`src/rtl/signed_fubar2_accum_if.sv`:
```
// rtl/signed_fubar2_accum_if.sv - sample-in / block-sum-out handshake bundle
// master drives samples and out_ready; slave is the accumulator.
interface signed_fubar2_accum_if #(
  parameter int ACC_W = 8
);
  logic             clr;
  logic             in_valid;
  logic             in_ready;
  logic [1:0]       in_data;
  logic             out_valid;
  logic             out_ready;
  logic [ACC_W-1:0] out_sum;
  logic             out_ovf;

  modport master (
    output clr, in_valid, in_data, out_ready,
    input  in_ready, out_valid, out_sum, out_ovf
  );

  modport slave (
    input  clr, in_valid, in_data, out_ready,
    output in_ready, out_valid, out_sum, out_ovf
  );
endinterface

```
`src/rtl/signed_fubar2_accum.sv`:
```
// rtl/signed_fubar2_accum.sv - sums blocks of NSAMP 2-bit signed samples into ACC_W-bit results
// Define SIGNED_FUBAR2_ACCUM_SAT_EN to saturate instead of wrapping on overflow.
module signed_fubar2_accum #(
  parameter int ACC_W = 8,
  parameter int NSAMP = 4
) (
  input logic                  clk,
  input logic                  rst,
  signed_fubar2_accum_if.slave bus
);
  localparam int CW = $clog2(NSAMP) + 1;
  localparam logic [CW-1:0] LAST_CNT = CW'(NSAMP - 1);

  typedef enum logic [1:0] {IDLE, ACCUM, HOLD} state_t;

  state_t           state_q, state_d;
  logic [CW-1:0]    count_q, count_d;
  logic [ACC_W-1:0] acc_q, acc_d;
  logic [ACC_W-1:0] out_sum_q, out_sum_d;
  logic             ovf_q, ovf_d;
  logic             out_ovf_q, out_ovf_d;
  logic             run_q, run_d;

  logic [ACC_W-1:0] sext, base, sum, acc_new;
  logic             step_ovf, ovf_new, in_ready, accept;

  always_comb begin
    sext     = {{(ACC_W-2){bus.in_data[1]}}, bus.in_data};
    base     = (count_q == '0) ? '0 : acc_q;
    sum      = base + sext;
    step_ovf = (base[ACC_W-1] == sext[ACC_W-1]) && (sum[ACC_W-1] != base[ACC_W-1]);
`ifdef SIGNED_FUBAR2_ACCUM_SAT_EN
    // On overflow both addends share a sign, so the sample's sign picks the rail.
    acc_new  = step_ovf ? (sext[ACC_W-1] ? {1'b1, {(ACC_W-1){1'b0}}}
                                         : {1'b0, {(ACC_W-1){1'b1}}}) : sum;
`else
    acc_new  = sum;
`endif
    ovf_new  = ((count_q == '0) ? 1'b0 : ovf_q) | step_ovf;
  end

  // run_q keeps in_ready low until the first clock after reset release.
  assign run_d    = 1'b1;
  assign in_ready = run_q && ((state_q != HOLD) || bus.out_ready);
  assign accept   = bus.in_valid && in_ready;

  always_comb begin
    state_d   = state_q;
    count_d   = count_q;
    acc_d     = acc_q;
    ovf_d     = ovf_q;
    out_sum_d = out_sum_q;
    out_ovf_d = out_ovf_q;
    if (bus.clr) begin
      state_d = IDLE;
      count_d = '0;
      acc_d   = '0;
      ovf_d   = 1'b0;
    end else if (accept) begin
      if (count_q == LAST_CNT) begin
        out_sum_d = acc_new;
        out_ovf_d = ovf_new;
        count_d   = '0;
        state_d   = HOLD;
      end else begin
        acc_d   = acc_new;
        ovf_d   = ovf_new;
        count_d = count_q + CW'(1);
        state_d = ACCUM;
      end
    end else if ((state_q == HOLD) && bus.out_ready) begin
      state_d = IDLE;
    end
  end

  always_ff @(posedge clk or posedge rst) begin
    if (rst) begin
      state_q   <= IDLE;
      count_q   <= '0;
      acc_q     <= '0;
      ovf_q     <= 1'b0;
      out_sum_q <= '0;
      out_ovf_q <= 1'b0;
      run_q     <= 1'b0;
    end else begin
      state_q   <= state_d;
      count_q   <= count_d;
      acc_q     <= acc_d;
      ovf_q     <= ovf_d;
      out_sum_q <= out_sum_d;
      out_ovf_q <= out_ovf_d;
      run_q     <= run_d;
    end
  end

  assign bus.in_ready  = in_ready;
  assign bus.out_valid = (state_q == HOLD);
  assign bus.out_sum   = out_sum_q;
  assign bus.out_ovf   = out_ovf_q;
endmodule

```
`src/flat_wrapper.sv`:
```
// flat-port wrapper written by rule: the top's interface ports become plain ports
module signed_fubar2_accum_flat 
#(
  parameter int ACC_W = 8,
  parameter int NSAMP = 4
)
  (clk, rst, bus_clr, bus_in_valid, bus_in_data, bus_out_ready, bus_in_ready, bus_out_valid, bus_out_sum, bus_out_ovf);
  signed_fubar2_accum_if #(.ACC_W(ACC_W)) bus_i ();
  input logic clk;
  input logic rst;
  input wire logic [$bits(bus_i.clr)-1:0] bus_clr;
  input wire logic [$bits(bus_i.in_valid)-1:0] bus_in_valid;
  input wire logic [$bits(bus_i.in_data)-1:0] bus_in_data;
  input wire logic [$bits(bus_i.out_ready)-1:0] bus_out_ready;
  output wire logic [$bits(bus_i.in_ready)-1:0] bus_in_ready;
  output wire logic [$bits(bus_i.out_valid)-1:0] bus_out_valid;
  output wire logic [$bits(bus_i.out_sum)-1:0] bus_out_sum;
  output wire logic [$bits(bus_i.out_ovf)-1:0] bus_out_ovf;
  assign bus_i.clr = bus_clr;
  assign bus_i.in_valid = bus_in_valid;
  assign bus_i.in_data = bus_in_data;
  assign bus_i.out_ready = bus_out_ready;
  assign bus_in_ready = bus_i.in_ready;
  assign bus_out_valid = bus_i.out_valid;
  assign bus_out_sum = bus_i.out_sum;
  assign bus_out_ovf = bus_i.out_ovf;
  signed_fubar2_accum #(.ACC_W(ACC_W), .NSAMP(NSAMP)) u_core (.clk(clk), .rst(rst), .bus(bus_i));
endmodule
```
`config.mk`:
```
export PLATFORM = asap7
export DESIGN_NAME = signed_fubar2_accum_flat
export DESIGN_NICKNAME = d
export VERILOG_FILES = /design/src/rtl/signed_fubar2_accum_if.sv /design/src/rtl/signed_fubar2_accum.sv /design/src/flat_wrapper.sv
export SDC_FILE = /design/constraint.sdc
export NUM_CORES = 1
export LEC_CHECK = 0
export BUFFER_PORTS_ARGS = -buffer_cell BUFx2_ASAP7_75t_R
export CAP_MARGIN = 5
export CORE_MARGIN = 0.75
export CORE_UTILIZATION = 63
export CORNER = BC
export CTS_CLUSTER_DIAMETER = 5
export DETAILED_ROUTE_END_ITERATION = 8
export GPL_TIMING_DRIVEN = 0
export PLACE_DENSITY_LB_ADDON = 0.15
export SYNTH_ARGS = -nofsm -noshare
export SYNTH_HDL_FRONTEND = slang
export SYNTH_SLANG_ARGS = --single-unit
```
`constraint.sdc`:
```
# times in ps, capacitances in fF
create_clock -name clk -period 460 [get_ports clk]
set_clock_uncertainty 15 [all_clocks]
set_input_delay 46 -clock clk [delete_from_list [all_inputs] [get_ports clk]]
set_output_delay 46 -clock clk [all_outputs]
set_load 5 [all_outputs]
```
==> results of run 1 <==
[cell families (layout without fill, tap and decap cells)]
family,count (synthesis),after routing,share of synthesized area [%]
other cells,1,25,0.179
flops,24,24,37.3
buf+inv,41,60,8.60
simple gates,70,70,27.0
xor+xnor,6,6,3.94
compound gates,49,49,22.2
fa+ha+maj,1,1,0.836
[routing by layer]
layer	part of all wire [%]	global-route usage (%)
M2	36	22.3
M3	52	20.2
M4	9.3	1.92
M5	2.4	2.41
M6	0	0
M7	0	0
[sequential cells by signal, indices dropped and copies added, names as in the netlist]
register,cells
u_core.count_q,3
u_core.acc_q,8
u_core.bus.out_ovf,1
u_core.ovf_q,1
u_core.state_q,2
u_core.bus.out_sum,8
u_core.run_q,1
[cell type report]
class                           instances  area share, %
Tap cell                               44           4.56
Buffer                                 10           2.59
Inverter                               31           4.87
Timing Repair Buffer                   16           4.15
Sequential cell                        24           32.3
Multi-Input combinational cell        126           46.8
Tie cell                               25           3.89
Clock buffer                            3          0.778
[power by group through the flow]
stage	Combinational [mW]	Clock, mW	Sequential (mW)
after floorplan	0.0415	0	0.0634
after global placement	0.0486	0	0.0638
after detailed placement	0.0495	0	0.0639
after CTS	0.0495	0.0318	0.0622
after global routing	0.0521	0.0340	0.0625
final	0.0500	0.0319	0.0622
[worst register-to-register path: cells and delay by family, from the launching register on]
family	cells	stage delay (ps)
flip-flops	1	59
AO/OA/AOI/OAI	2	38
adder cells (fa/ha/maj)	1	40
AND/OR/NAND/NOR	5	116
buffers and inverters	2	57
[worst max-delay path by stage]
stage | from | end | slack, ps | cells past startpoint
2_1_floorplan | u_core.count_q[0]$_DFFE_PP0P_ | u_core.bus.out_sum[6]$_DFFE_PP0P_ | 154 | 10
3_3_place_gp | u_core.count_q[0]$_DFFE_PP0P_ | u_core.bus.out_sum[6]$_DFFE_PP0P_ | 135 | 10
3_5_place_dp | u_core.count_q[0]$_DFFE_PP0P_ | u_core.bus.out_sum[6]$_DFFE_PP0P_ | 131 | 10
4_1_cts | u_core.count_q[0]$_DFFE_PP0P_ | u_core.bus.out_sum[6]$_DFFE_PP0P_ | 127 | 10
5_1_grt | u_core.count_q[0]$_DFFE_PP0P_ | u_core.bus.out_sum[6]$_DFFE_PP0P_ | 113 | 10
6_report | u_core.count_q[0]$_DFFE_PP0P_ | u_core.bus.out_sum[6]$_DFFE_PP0P_ | 123 | 10
[cells in the mapped netlist]
cell type,n
OAI22x1_ASAP7_75t_R,4
BUFx2_ASAP7_75t_R,10
AO22x1_ASAP7_75t_R,2
AO32x1_ASAP7_75t_R,1
OR2x2_ASAP7_75t_R,6
AOI22x1_ASAP7_75t_R,1
AOI21x1_ASAP7_75t_R,2
INVx1_ASAP7_75t_R,30
OR3x1_ASAP7_75t_R,10
NAND2x1_ASAP7_75t_R,12
OAI21x1_ASAP7_75t_R,4
FAx1_ASAP7_75t_R,1
OR5x1_ASAP7_75t_R,5
AO31x2_ASAP7_75t_R,1
AND3x1_ASAP7_75t_R,10
XOR2x2_ASAP7_75t_R,1
NAND3x1_ASAP7_75t_R,2
XNOR2x2_ASAP7_75t_R,5
DFFASRHQNx1_ASAP7_75t_R,24
AOI221x1_ASAP7_75t_R,1
AO21x1_ASAP7_75t_R,19
OR4x1_ASAP7_75t_R,4
AND2x2_ASAP7_75t_R,10
AND5x1_ASAP7_75t_R,2
NOR2x1_ASAP7_75t_R,5
OA21x2_ASAP7_75t_R,9
OA211x2_ASAP7_75t_R,5
TIEHIx1_ASAP7_75t_R,1
INVx2_ASAP7_75t_R,1
AND4x1_ASAP7_75t_R,4
==> flow_summary.rst, run 1 <==
.. list-table::
   :header-rows: 1

   * - Metric
     - Value
   * - Reg area
     - 9.10 um^2
   * - M4 wirelength from detailed routing
     - 42 um
   * - Ratio of cells with drive above 1 in the final layout
     - 28.5%
   * - Result of the run
     - complete, no violations
   * - Setup slack on the worst flop-to-flop path
     - 123 ps
   * - Placed cells
     - 276
   * - Wire length of the first global-routing pass
     - 732 um
   * - Worst hold-check path type
     - input pin to flop
   * - Total power of the final layout
     - 144 uW
   * - # resized after CTS
     - 0
   * - Instance count of the mapped netlist
     - 192
   * - Count of clock tree sinks
     - 24
   * - Floorplan die width
     - 7.72 um
   * - Vertical die dimension
     - 7.72 um
   * - Cell at the root of the clock tree
     - BUFx2_ASAP7_75t_R
   * - Max-capacitance violation count
     - 0
   * - Non-filler cells, final
     - 279
   * - Num rows
     - 22
   * - Cts hold-fix bufs
     - 0
   * - Arr. time, crit path
     - 346 ps
   * - Routed M2 length
     - 161 um
   * - Sequential power share
     - 43.2%
   * - Largest stage delay on the critical path
     - 59 ps
   * - Final hold violations
     - 0
   * - Routed wire per std cell
     - 1.61 um
   * - Post-synthesis sequential area ratio
     - 37.3%
   * - Total number of vias
     - 1854
   * - Leakage power of the design
     - 14.6 nW
   * - Most common cell on crit path
     - OR3x1_ASAP7_75t_R
   * - Power density of the placed cells
     - 5120 mW/mm^2
   * - WL final
     - 450 um
   * - Total congestion overflow after global routing
     - 0
   * - Comb power frac
     - 34.7%
   * - Filler instances
     - 198
   * - Final cell utilization of the core
     - 76.2%
   * - WHS
     - 6.93 ps
   * - Clock input transition at the sequential cells of the worst setup and hold paths
     - 28 ps
   * - Post-CTS setup repair buffer count
     - 0
   * - Startpoint types
     - flop
   * - Cells along the critical path
     - AND3x1 -> BUFx2 -> OR3x1 -> FAx1 -> INVx1 -> AND5x1 -> OR3x1 -> NAND2x1 -> AO22x1 -> OA21x2
   * - Final setup violating endpoints
     - 0
   * - Minimum clock period
     - 337 ps
   * - FF-to-FF Start
     - u_core.count_q[0]$_DFFE_PP0P_
   * - Number of cells traversed by the worst hold path
     - 2
   * - TritonCTS clock tree
     - built
   * - Total negative slack
     - 0 ps
   * - Area overhead of the layout relative to synthesis
     - 15.2%
   * - Portion of the clock cycle consumed by the worst path in the final layout
     - 73.2%
   * - Combined buffer and inverter count along the critical path
     - 2
   * - Crit-path max FO
     - 10
   * - Residual DRC count
     - 0
   * - Depth of the worst register-to-register path
     - 10
   * - Clock power share
     - 22.1%
   * - Worst-case vdd ir drop
     - 1.74 mV
   * - Area of all placed cells without fillers
     - 28.1 um^2
   * - Footprint of the multi-input gates
     - 13.2 um^2
   * - Setup ws final
     - 123 ps
   * - Worst hold start
     - bus_clr
   * - Sw frac
     - 39.4%
   * - Netlist Area Pre-Place
     - 24.4 um^2
   * - Pin count of the biggest net entering global routing
     - 25
   * - Highest-delay cell along the critical path
     - DFFASRHQNx1_ASAP7_75t_R
   * - Unique masters post-synth
     - 30
   * - Warnings from Yosys
     - 1
   * - Number of nets at the end of the flow
     - 245
   * - Initial core utilization
     - 66.2%
   * - Leading cell type in the layout, fill and taps excluded
     - INVx1_ASAP7_75t_R
   * - Global Route Usage Sum
     - 9.62%
   * - Area inside the core boundary
     - 36.9 um^2
   * - Setup crit end kind
     - flop
   * - Via count of the first global-routing pass
     - 1690
   * - Post-detail-place hpwl
     - 351 um
   * - Top post-synthesis cells by area
     - DFFASRHQNx1_ASAP7_75t_R 37%, AO21x1_ASAP7_75t_R 6.8%, INVx1_ASAP7_75t_R 5.4%
   * - Flop and latch count out of synthesis
     - 24
   * - Internal Power
     - 87.3 uW
   * - Final count of pins violating max slew
     - 0
   * - Clock Latency Late Sink
     - 36 ps
   * - Routability-driven placement congestion ratio
     - 0.533
   * - Detailed-router iteration count before antenna repair
     - 2
   * - Maximum achievable frequency
     - 2970 MHz
   * - Antenna diodes
     - 0
   * - Capture point of the worst reg-to-reg path
     - u_core.bus.out_sum[6]$_DFFE_PP0P_
   * - Die Footprint
     - 59.7 um^2
   * - Critical path start-end classification
     - flop to flop
   * - Most frequent cells in the layout
     - 30 x INVx1_ASAP7_75t_R, 29 x BUFx2_ASAP7_75t_R, 25 x TIEHIx1_ASAP7_75t_R
   * - DR WL M3
     - 235 um
   * - Cts bufs inserted
     - 3
   * - Worst Setup Slack post-DPL
     - 131 ps
   * - Top Family by Delay on Critical Path
     - simple AND/OR/NAND/NOR gates
   * - Maximum level of the CTS H-tree
     - 1
   * - Net switching power figure
     - 56.8 uW
   * - Count of buffers from port buffering
     - 16
   * - Slew margin rel.
     - 54.1%
   * - I/O pin count
     - 18
   * - Setup repair after global routing missed its margin
     - false
   * - Dominant cell type by area after synthesis
     - DFFASRHQNx1_ASAP7_75t_R
   * - Pin slew with the least headroom to its limit
     - 147 ps
   * - Share of Yosys cell area claimed by the top area cell type
     - 37.3%
   * - Endpoint required time on the critical path
     - 469 ps
   * - Maximum clock insertion buffer count
     - 2
   * - Avg Synthesized Cell Area
     - 0.127 um^2
   * - Number of violations reported at the end of detailed-routing iteration 0
     - 28
   * - Count of antenna-violating nets left after detailed routing
     - 0
   * - Routed via count divided by cell count
     - 6.65
   * - Placed inst area
     - 27.9 um^2
   * - Hold Crit Endpoint
     - u_core.state_q[1]$_DFFE_PP0P_
No activity file was read; power rests on OpenSTA's default activity.
==> run 2, diff against run 1 <==
CORE_UTILIZATION = 53   (was 63)
clock period = 290 ps   (was 460 ps; I/O delays follow)
==> flow_summary.rst, run 2 (synthesis results as in run 1) <==
.. list-table::
   :header-rows: 1

   * - Metric
     - Value
   * - Hold Crit Endpoint
     - u_core.state_q[1]$_DFFE_PP0P_
   * - Worst hold start
     - bus_out_ready
   * - Power density of the placed cells
     - 8180 mW/mm^2
   * - Maximum level of the CTS H-tree
     - 1
   * - Leading cell type in the layout, fill and taps excluded
     - BUFx2_ASAP7_75t_R
   * - Number of nets at the end of the flow
     - 253
   * - Maximum achievable frequency
     - 3550 MHz
   * - Routability-driven placement congestion ratio
     - 0.513
   * - Critical path start-end classification
     - flop to flop
   * - Area overhead of the layout relative to synthesis
     - 19.5%
   * - Number of violations reported at the end of detailed-routing iteration 0
     - 41
   * - Cts bufs inserted
     - 3
   * - Max-capacitance violation count
     - 0
   * - Detailed-router iteration count before antenna repair
     - 3
   * - Depth of the worst register-to-register path
     - 10
   * - Pin count of the biggest net entering global routing
     - 25
   * - Most frequent cells in the layout
     - 31 x BUFx2_ASAP7_75t_R, 30 x INVx1_ASAP7_75t_R, 25 x TIEHIx1_ASAP7_75t_R
   * - Global Route Usage Sum
     - 8.71%
   * - Pin slew with the least headroom to its limit
     - 150 ps
   * - Portion of the clock cycle consumed by the worst path in the final layout
     - 97.0%
   * - Total congestion overflow after global routing
     - 0
   * - Worst-case vdd ir drop
     - 2.42 mV
   * - Antenna diodes
     - 0
   * - Leakage power of the design
     - 15.7 nW
   * - Clock input transition at the sequential cells of the worst setup and hold paths
     - 32 ps
   * - Num rows
     - 24
   * - Count of antenna-violating nets left after detailed routing
     - 0
   * - I/O pin count
     - 18
   * - TritonCTS clock tree
     - built
   * - Setup repair after global routing missed its margin
     - true
   * - Cell at the root of the clock tree
     - BUFx2_ASAP7_75t_R
   * - Arr. time, crit path
     - 292 ps
   * - Worst hold-check path type
     - input pin to flop
   * - Setup crit end kind
     - flop
   * - Largest stage delay on the critical path
     - 56 ps
   * - Area of all placed cells without fillers
     - 29.2 um^2
   * - Top Family by Delay on Critical Path
     - simple AND/OR/NAND/NOR gates
   * - Placed inst area
     - 28.2 um^2
   * - Routed via count divided by cell count
     - 6.31
   * - Ratio of cells with drive above 1 in the final layout
     - 32.0%
   * - Placed cells
     - 280
   * - Maximum clock insertion buffer count
     - 2
   * - Startpoint types
     - flop
   * - Highest-delay cell along the critical path
     - DFFASRHQNx1_ASAP7_75t_R
   * - Number of cells traversed by the worst hold path
     - 4
   * - Non-filler cells, final
     - 292
   * - Count of clock tree sinks
     - 24
   * - Initial core utilization
     - 55.8%
   * - Vertical die dimension
     - 8.29 um
   * - Count of buffers from port buffering
     - 16
   * - Crit-path max FO
     - 10
   * - Die Footprint
     - 68.7 um^2
   * - # resized after CTS
     - 0
   * - Minimum clock period
     - 281 ps
   * - Final setup violating endpoints
     - 0
   * - Routed wire per std cell
     - 1.53 um
   * - Setup slack on the worst flop-to-flop path
     - 9 ps
   * - Wire length of the first global-routing pass
     - 763 um
   * - FF-to-FF Start
     - u_core.count_q[2]$_DFFE_PP0P_
   * - Total power of the final layout
     - 239 uW
   * - Area inside the core boundary
     - 43.7 um^2
   * - Post-detail-place hpwl
     - 331 um
   * - Slew margin rel.
     - 53.0%
   * - Total negative slack
     - 0 ps
   * - Residual DRC count
     - 0
   * - Combined buffer and inverter count along the critical path
     - 2
   * - Capture point of the worst reg-to-reg path
     - u_core.bus.out_sum[6]$_DFFE_PP0P_
   * - Endpoint required time on the critical path
     - 300 ps
   * - Via count of the first global-routing pass
     - 1723
   * - Final hold violations
     - 0
   * - Floorplan die width
     - 8.29 um
   * - WL final
     - 447 um
   * - Cells along the critical path
     - AND3x4 -> BUFx6f -> OR3x1 -> FAx1 -> BUFx3 -> AND3x1 -> AND4x1 -> AO21x1 -> AO22x2 -> OA21x2
   * - Total number of vias
     - 1843
   * - Clock Latency Late Sink
     - 37 ps
   * - Final count of pins violating max slew
     - 0
   * - Result of the run
     - complete, no violations
==> run 2: changes by cell type in the layout (fill, tap and decap cells not counted) <==
| cell | before | now |
|---|---|---|
| AND3x1_ASAP7_75t_R | 10 | 9 |
| INVx3_ASAP7_75t_R | 0 | 1 |
| AND3x4_ASAP7_75t_R | 0 | 1 |
| BUFx2_ASAP7_75t_R | 29 | 31 |
| AO22x2_ASAP7_75t_R | 0 | 1 |
| BUFx6f_ASAP7_75t_R | 0 | 1 |
| BUFx3_ASAP7_75t_R | 0 | 5 |
| AO22x1_ASAP7_75t_R | 2 | 1 |
==> run 2: worst min-delay path, stage by stage <==
cell	delay (ps)
BUFx2_ASAP7_75t_R	12
AO21x1_ASAP7_75t_R	13
OA21x2_ASAP7_75t_R	14
NOR2x1_ASAP7_75t_R	6
==> run 2: cell type report <==
| cell class | count | area [um^2] |
|---|---|---|
| tie cells | 25 | 1.09 |
| fillers | 232 | 14.6 |
| flip-flops and latches | 24 | 9.10 |
| well taps | 48 | 1.40 |
| multi-input cells | 126 | 13.3 |
| clock buffers | 3 | 0.219 |
| clock inverters | 1 | 0.0729 |
| plain buffers | 10 | 0.802 |
| repair buffers | 24 | 1.82 |
| inverters | 31 | 1.37 |
==> run 2: where the power goes <==
part	switching [mW]	total, mW	internal, mW
logic	0.0483	0.0847	0.0363
clock network	0.0397	0.0560	0.0163
registers	0.00573	0.0981	0.0923
==> run 2: repair_timing <==
action,in CTS,in global routing
setup buffers,3,2
hold endpoints to repair,2,0
pin swaps,1,1
hold buffers,3,0
setup endpoints to repair,4,4
==> run 2: worst max path at each step <==
stage,start,to,slack [ps],cells past startpoint
4_1_cts,u_core.count_q[2]$_DFFE_PP0P_,u_core.bus.out_sum[6]$_DFFE_PP0P_,4,10
2_1_floorplan,u_core.count_q[0]$_DFFE_PP0P_,u_core.bus.out_sum[6]$_DFFE_PP0P_,-3,10
5_1_grt,u_core.count_q[2]$_DFFE_PP0P_,u_core.bus.out_sum[6]$_DFFE_PP0P_,-0.7,10
3_3_place_gp,u_core.count_q[0]$_DFFE_PP0P_,u_core.bus.out_sum[4]$_DFFE_PP0P_,-20,10
6_report,u_core.count_q[2]$_DFFE_PP0P_,u_core.bus.out_sum[6]$_DFFE_PP0P_,9,10
3_5_place_dp,u_core.count_q[0]$_DFFE_PP0P_,u_core.bus.out_sum[4]$_DFFE_PP0P_,-21,10
==> run 2: stage by stage <==
step	util, %	setup WS (ps)	hold WS [ps]
4_1_cts	66.3	3.95	6.18
6_report	66.7	8.63	7.33
5_1_grt	66.7	-0.663	5.66
3_5_place_dp	64.5	-20.9	23.6
3_3_place_gp	64.5	-19.8	23.4
2_1_floorplan	-	-2.99	9.65
==> run 2: routing by layer <==
layer / track usage (%) / vias to the layer above / routed length, um
M7: 0 / - / 0
M6: 0 / 0 / 0
M5: 2.06 / 0 / 10
M4: 1.77 / 15 / 26
M3: 17.7 / 92 / 234
M2: 20.5 / 1001 / 175
M1: - / 735 / -
==> run 3, diff against run 2 <==
ABC_AREA = 1   (was unset)
==> flow_summary.rst, run 3 <==
.. list-table::
   :header-rows: 1

   * - Metric
     - Value
   * - Ratio of cells with drive above 1 in the final layout
     - 27.6%
   * - Global Route Usage Sum
     - 7.86%
   * - Placed inst area
     - 27.9 um^2
   * - # resized after CTS
     - 0
   * - Maximum achievable frequency
     - 3650 MHz
   * - Minimum clock period
     - 274 ps
   * - Total negative slack
     - 0 ps
   * - Routed via count divided by cell count
     - 5.93
   * - Leading cell type in the layout, fill and taps excluded
     - INVx1_ASAP7_75t_R
   * - Endpoint required time on the critical path
     - 299 ps
   * - Residual DRC count
     - 0
   * - Final count of pins violating max slew
     - 0
   * - Setup repair after global routing missed its margin
     - false
   * - Routed wire per std cell
     - 1.49 um
   * - Top post-synthesis cells by area
     - DFFASRHQNx1_ASAP7_75t_R 37%, XOR2x2_ASAP7_75t_R 8.6%, OAI21x1_ASAP7_75t_R 8.2%
   * - Maximum level of the CTS H-tree
     - 1
   * - Via count of the first global-routing pass
     - 1513
   * - Number of nets at the end of the flow
     - 230
   * - Cts hold-fix bufs
     - 0
   * - Proportion of synthesized flip-flops having asynchronous set or reset
     - 100%
   * - Final setup violating endpoints
     - 0
   * - Count of buffers from port buffering
     - 16
   * - Cell at the root of the clock tree
     - BUFx2_ASAP7_75t_R
   * - Flop and latch count out of synthesis
     - 24
   * - Power density of the placed cells
     - 17100 mW/mm^2
   * - Worst-case vdd ir drop
     - 3.06 mV
   * - Most frequent cells in the layout
     - 30 x INVx1_ASAP7_75t_R, 25 x TIEHIx1_ASAP7_75t_R, 24 x DFFASRHQNx1_ASAP7_75t_R
   * - Worst hold-check path type
     - input pin to flop
   * - Post-synthesis sequential area ratio
     - 37.4%
   * - Number of violations reported at the end of detailed-routing iteration 0
     - 7
   * - Floorplan die width
     - 8.27 um
   * - Max-capacitance violation count
     - 0
   * - Total number of vias
     - 1594
   * - Startpoint types
     - flop
   * - Avg Synthesized Cell Area
     - 0.137 um^2
   * - Filler instances
     - 243
   * - Clock input transition at the sequential cells of the worst setup and hold paths
     - 29 ps
   * - Slew margin rel.
     - 52.2%
   * - Post-CTS setup repair buffer count
     - 0
   * - M4 wirelength from detailed routing
     - 30 um
   * - Cts bufs inserted
     - 3
   * - I/O pin count
     - 18
   * - Wire length of the first global-routing pass
     - 674 um
   * - Routed M2 length
     - 158 um
   * - Pin slew with the least headroom to its limit
     - 153 ps
   * - Critical path start-end classification
     - flop to flop
   * - WL final
     - 402 um
   * - Crit-path max FO
     - 8
   * - Highest-delay cell along the critical path
     - DFFASRHQNx1_ASAP7_75t_R
   * - Detailed-router iteration count before antenna repair
     - 2
   * - Routability-driven placement congestion ratio
     - 0.538
   * - Total congestion overflow after global routing
     - 0
   * - Arr. time, crit path
     - 283 ps
   * - Die Footprint
     - 68.4 um^2
   * - Top_reg_cell synth
     - DFFASRHQNx1_ASAP7_75t_R
   * - Area overhead of the layout relative to synthesis
     - 16.5%
   * - Area of all placed cells without fillers
     - 28.3 um^2
   * - Maximum clock insertion buffer count
     - 2
   * - Count of clock tree sinks
     - 24
   * - DR WL M3
     - 198 um
   * - Vertical die dimension
     - 8.27 um
   * - Dominant cell type by area after synthesis
     - DFFASRHQNx1_ASAP7_75t_R
   * - Combined buffer and inverter count along the critical path
     - 1
   * - Result of the run
     - complete, no violations
   * - Initial core utilization
     - 55.6%
   * - Portion of the clock cycle consumed by the worst path in the final layout
     - 94.5%
   * - Clock Latency Late Sink
     - 36 ps
   * - Setup crit end kind
     - flop
   * - Synth cell count leaders
     - 30 x INVx1_ASAP7_75t_R, 24 x DFFASRHQNx1_ASAP7_75t_R, 17 x OAI21x1_ASAP7_75t_R
   * - Area inside the core boundary
     - 43.7 um^2
   * - Warnings from Yosys
     - 1
   * - Leakage power of the design
     - 14.4 nW
   * - Netlist Area Pre-Place
     - 24.3 um^2
   * - Top Family by Delay on Critical Path
     - simple AND/OR/NAND/NOR gates
   * - Library cell with the highest instance count after synthesis
     - INVx1_ASAP7_75t_R
   * - Reg area
     - 9.10 um^2
   * - Instance count of the mapped netlist
     - 177
   * - Num rows
     - 24
   * - Post-detail-place hpwl
     - 325 um
   * - Pin count of the biggest net entering global routing
     - 25
   * - Footprint of the multi-input gates
     - 12.9 um^2
   * - Antenna diodes
     - 0
   * - Final hold violations
     - 0
   * - Cells along the critical path
     - NAND2x2 -> NOR2x2 -> NOR3x1 -> INVx2 -> FAx1 -> NAND2x1 -> OAI21x1 -> XOR2x2 -> NAND2x1 -> OA21x2
   * - Largest stage delay on the critical path
     - 62 ps
   * - Share of Yosys cell area claimed by the top area cell type
     - 37.4%
   * - Unique masters post-synth
     - 28
   * - Count of antenna-violating nets left after detailed routing
     - 0
   * - TritonCTS clock tree
     - built
   * - Most common cell on crit path
     - NAND2x1_ASAP7_75t_R
[run 3: cell count changes after synthesis, sizes merged, moves of 7 or more]
cell   change
OR3       -10
XOR2      +14
AND2       -7
OAI21     +13
AO21       -7
NOR2      +12
AOI21     +12
[run 3: final cells by class]
class / count / share of cell area, %
tie: 25 / 3.86
buffer: 5 / 2.01
multi-input combinational: 111 / 45.6
sequential: 24 / 32.1
tap: 48 / 4.94
timing repair buffer: 16 / 4.12
clock buffer: 4 / 1.39
inverter: 36 / 5.97
[run 3: layer usage]
metal,global-route usage (%),part of all wire (%),vias to the layer above
M6,0,0,0
M1,-,-,612
M3,16.0,49,92
M2,18.0,39,875
M7,0,0,-
M5,2.53,3.5,0
M4,1.48,7.5,15
[run 3: final timing paths]
kind	start	to	slack (ps)	depth (start not counted)
worst max-delay path	u_core.count_q[0]$_DFFE_PP0P_	u_core.bus.out_sum[4]$_DFFE_PP0P_	16	10
worst min-delay path	bus_clr	u_core.count_q[2]$_DFFE_PP0P_	5	3
worst max register to register	u_core.count_q[0]$_DFFE_PP0P_	u_core.bus.out_sum[4]$_DFFE_PP0P_	16	10
worst min register to register	u_core.state_q[0]$_DFFE_PP0P_	u_core.state_q[0]$_DFFE_PP0P_	26	1
max in group asynchronous	rst	u_core.bus.out_sum[5]$_DFFE_PP0P_	223	2
min in group asynchronous	rst	u_core.state_q[1]$_DFFE_PP0P_	10	2
[run 3: power breakdown]
| part | internal, mW | leakage (nW) | switching, mW |
|---|---|---|---|
| Combinational | 0.101 | 11.5 | 0.150 |
| Clock | 0.0297 | 0.283 | 0.0373 |
| Sequential | 0.143 | 2.66 | 0.0242 |
[run 3: cell families after synthesis]
kind of cell / share of synthesized area [%]
fa+ha+maj: 0.839
other cells: 0.180
flops: 37.4
compound gates: 23.7
simple gates: 18.6
xor+xnor: 10.0
buf+inv: 9.29
[run 3: metrics by stage]
stage                     hold WS, ps  utilization (%)  total power, mW  setup slack (ps)  instances
final                            4.82             64.8            0.485              16.1        269
after global routing             3.12             64.8            0.503              7.61        269
after CTS                        3.73             64.8            0.487              16.4        269
after detailed placement         25.9             63.9            0.421              22.1        265
after global placement           24.9             63.9            0.418              23.3        265
after floorplan                  23.4                -            0.379              36.9        201
[run 3: worst register-to-register path: cells and delay by family (launching register included)]
kind | cells | stage delay [ps]
flops | 1 | 62
compound gates | 2 | 31
xor+xnor | 1 | 25
buf+inv | 1 | 12
simple gates | 5 | 90
fa+ha+maj | 1 | 27
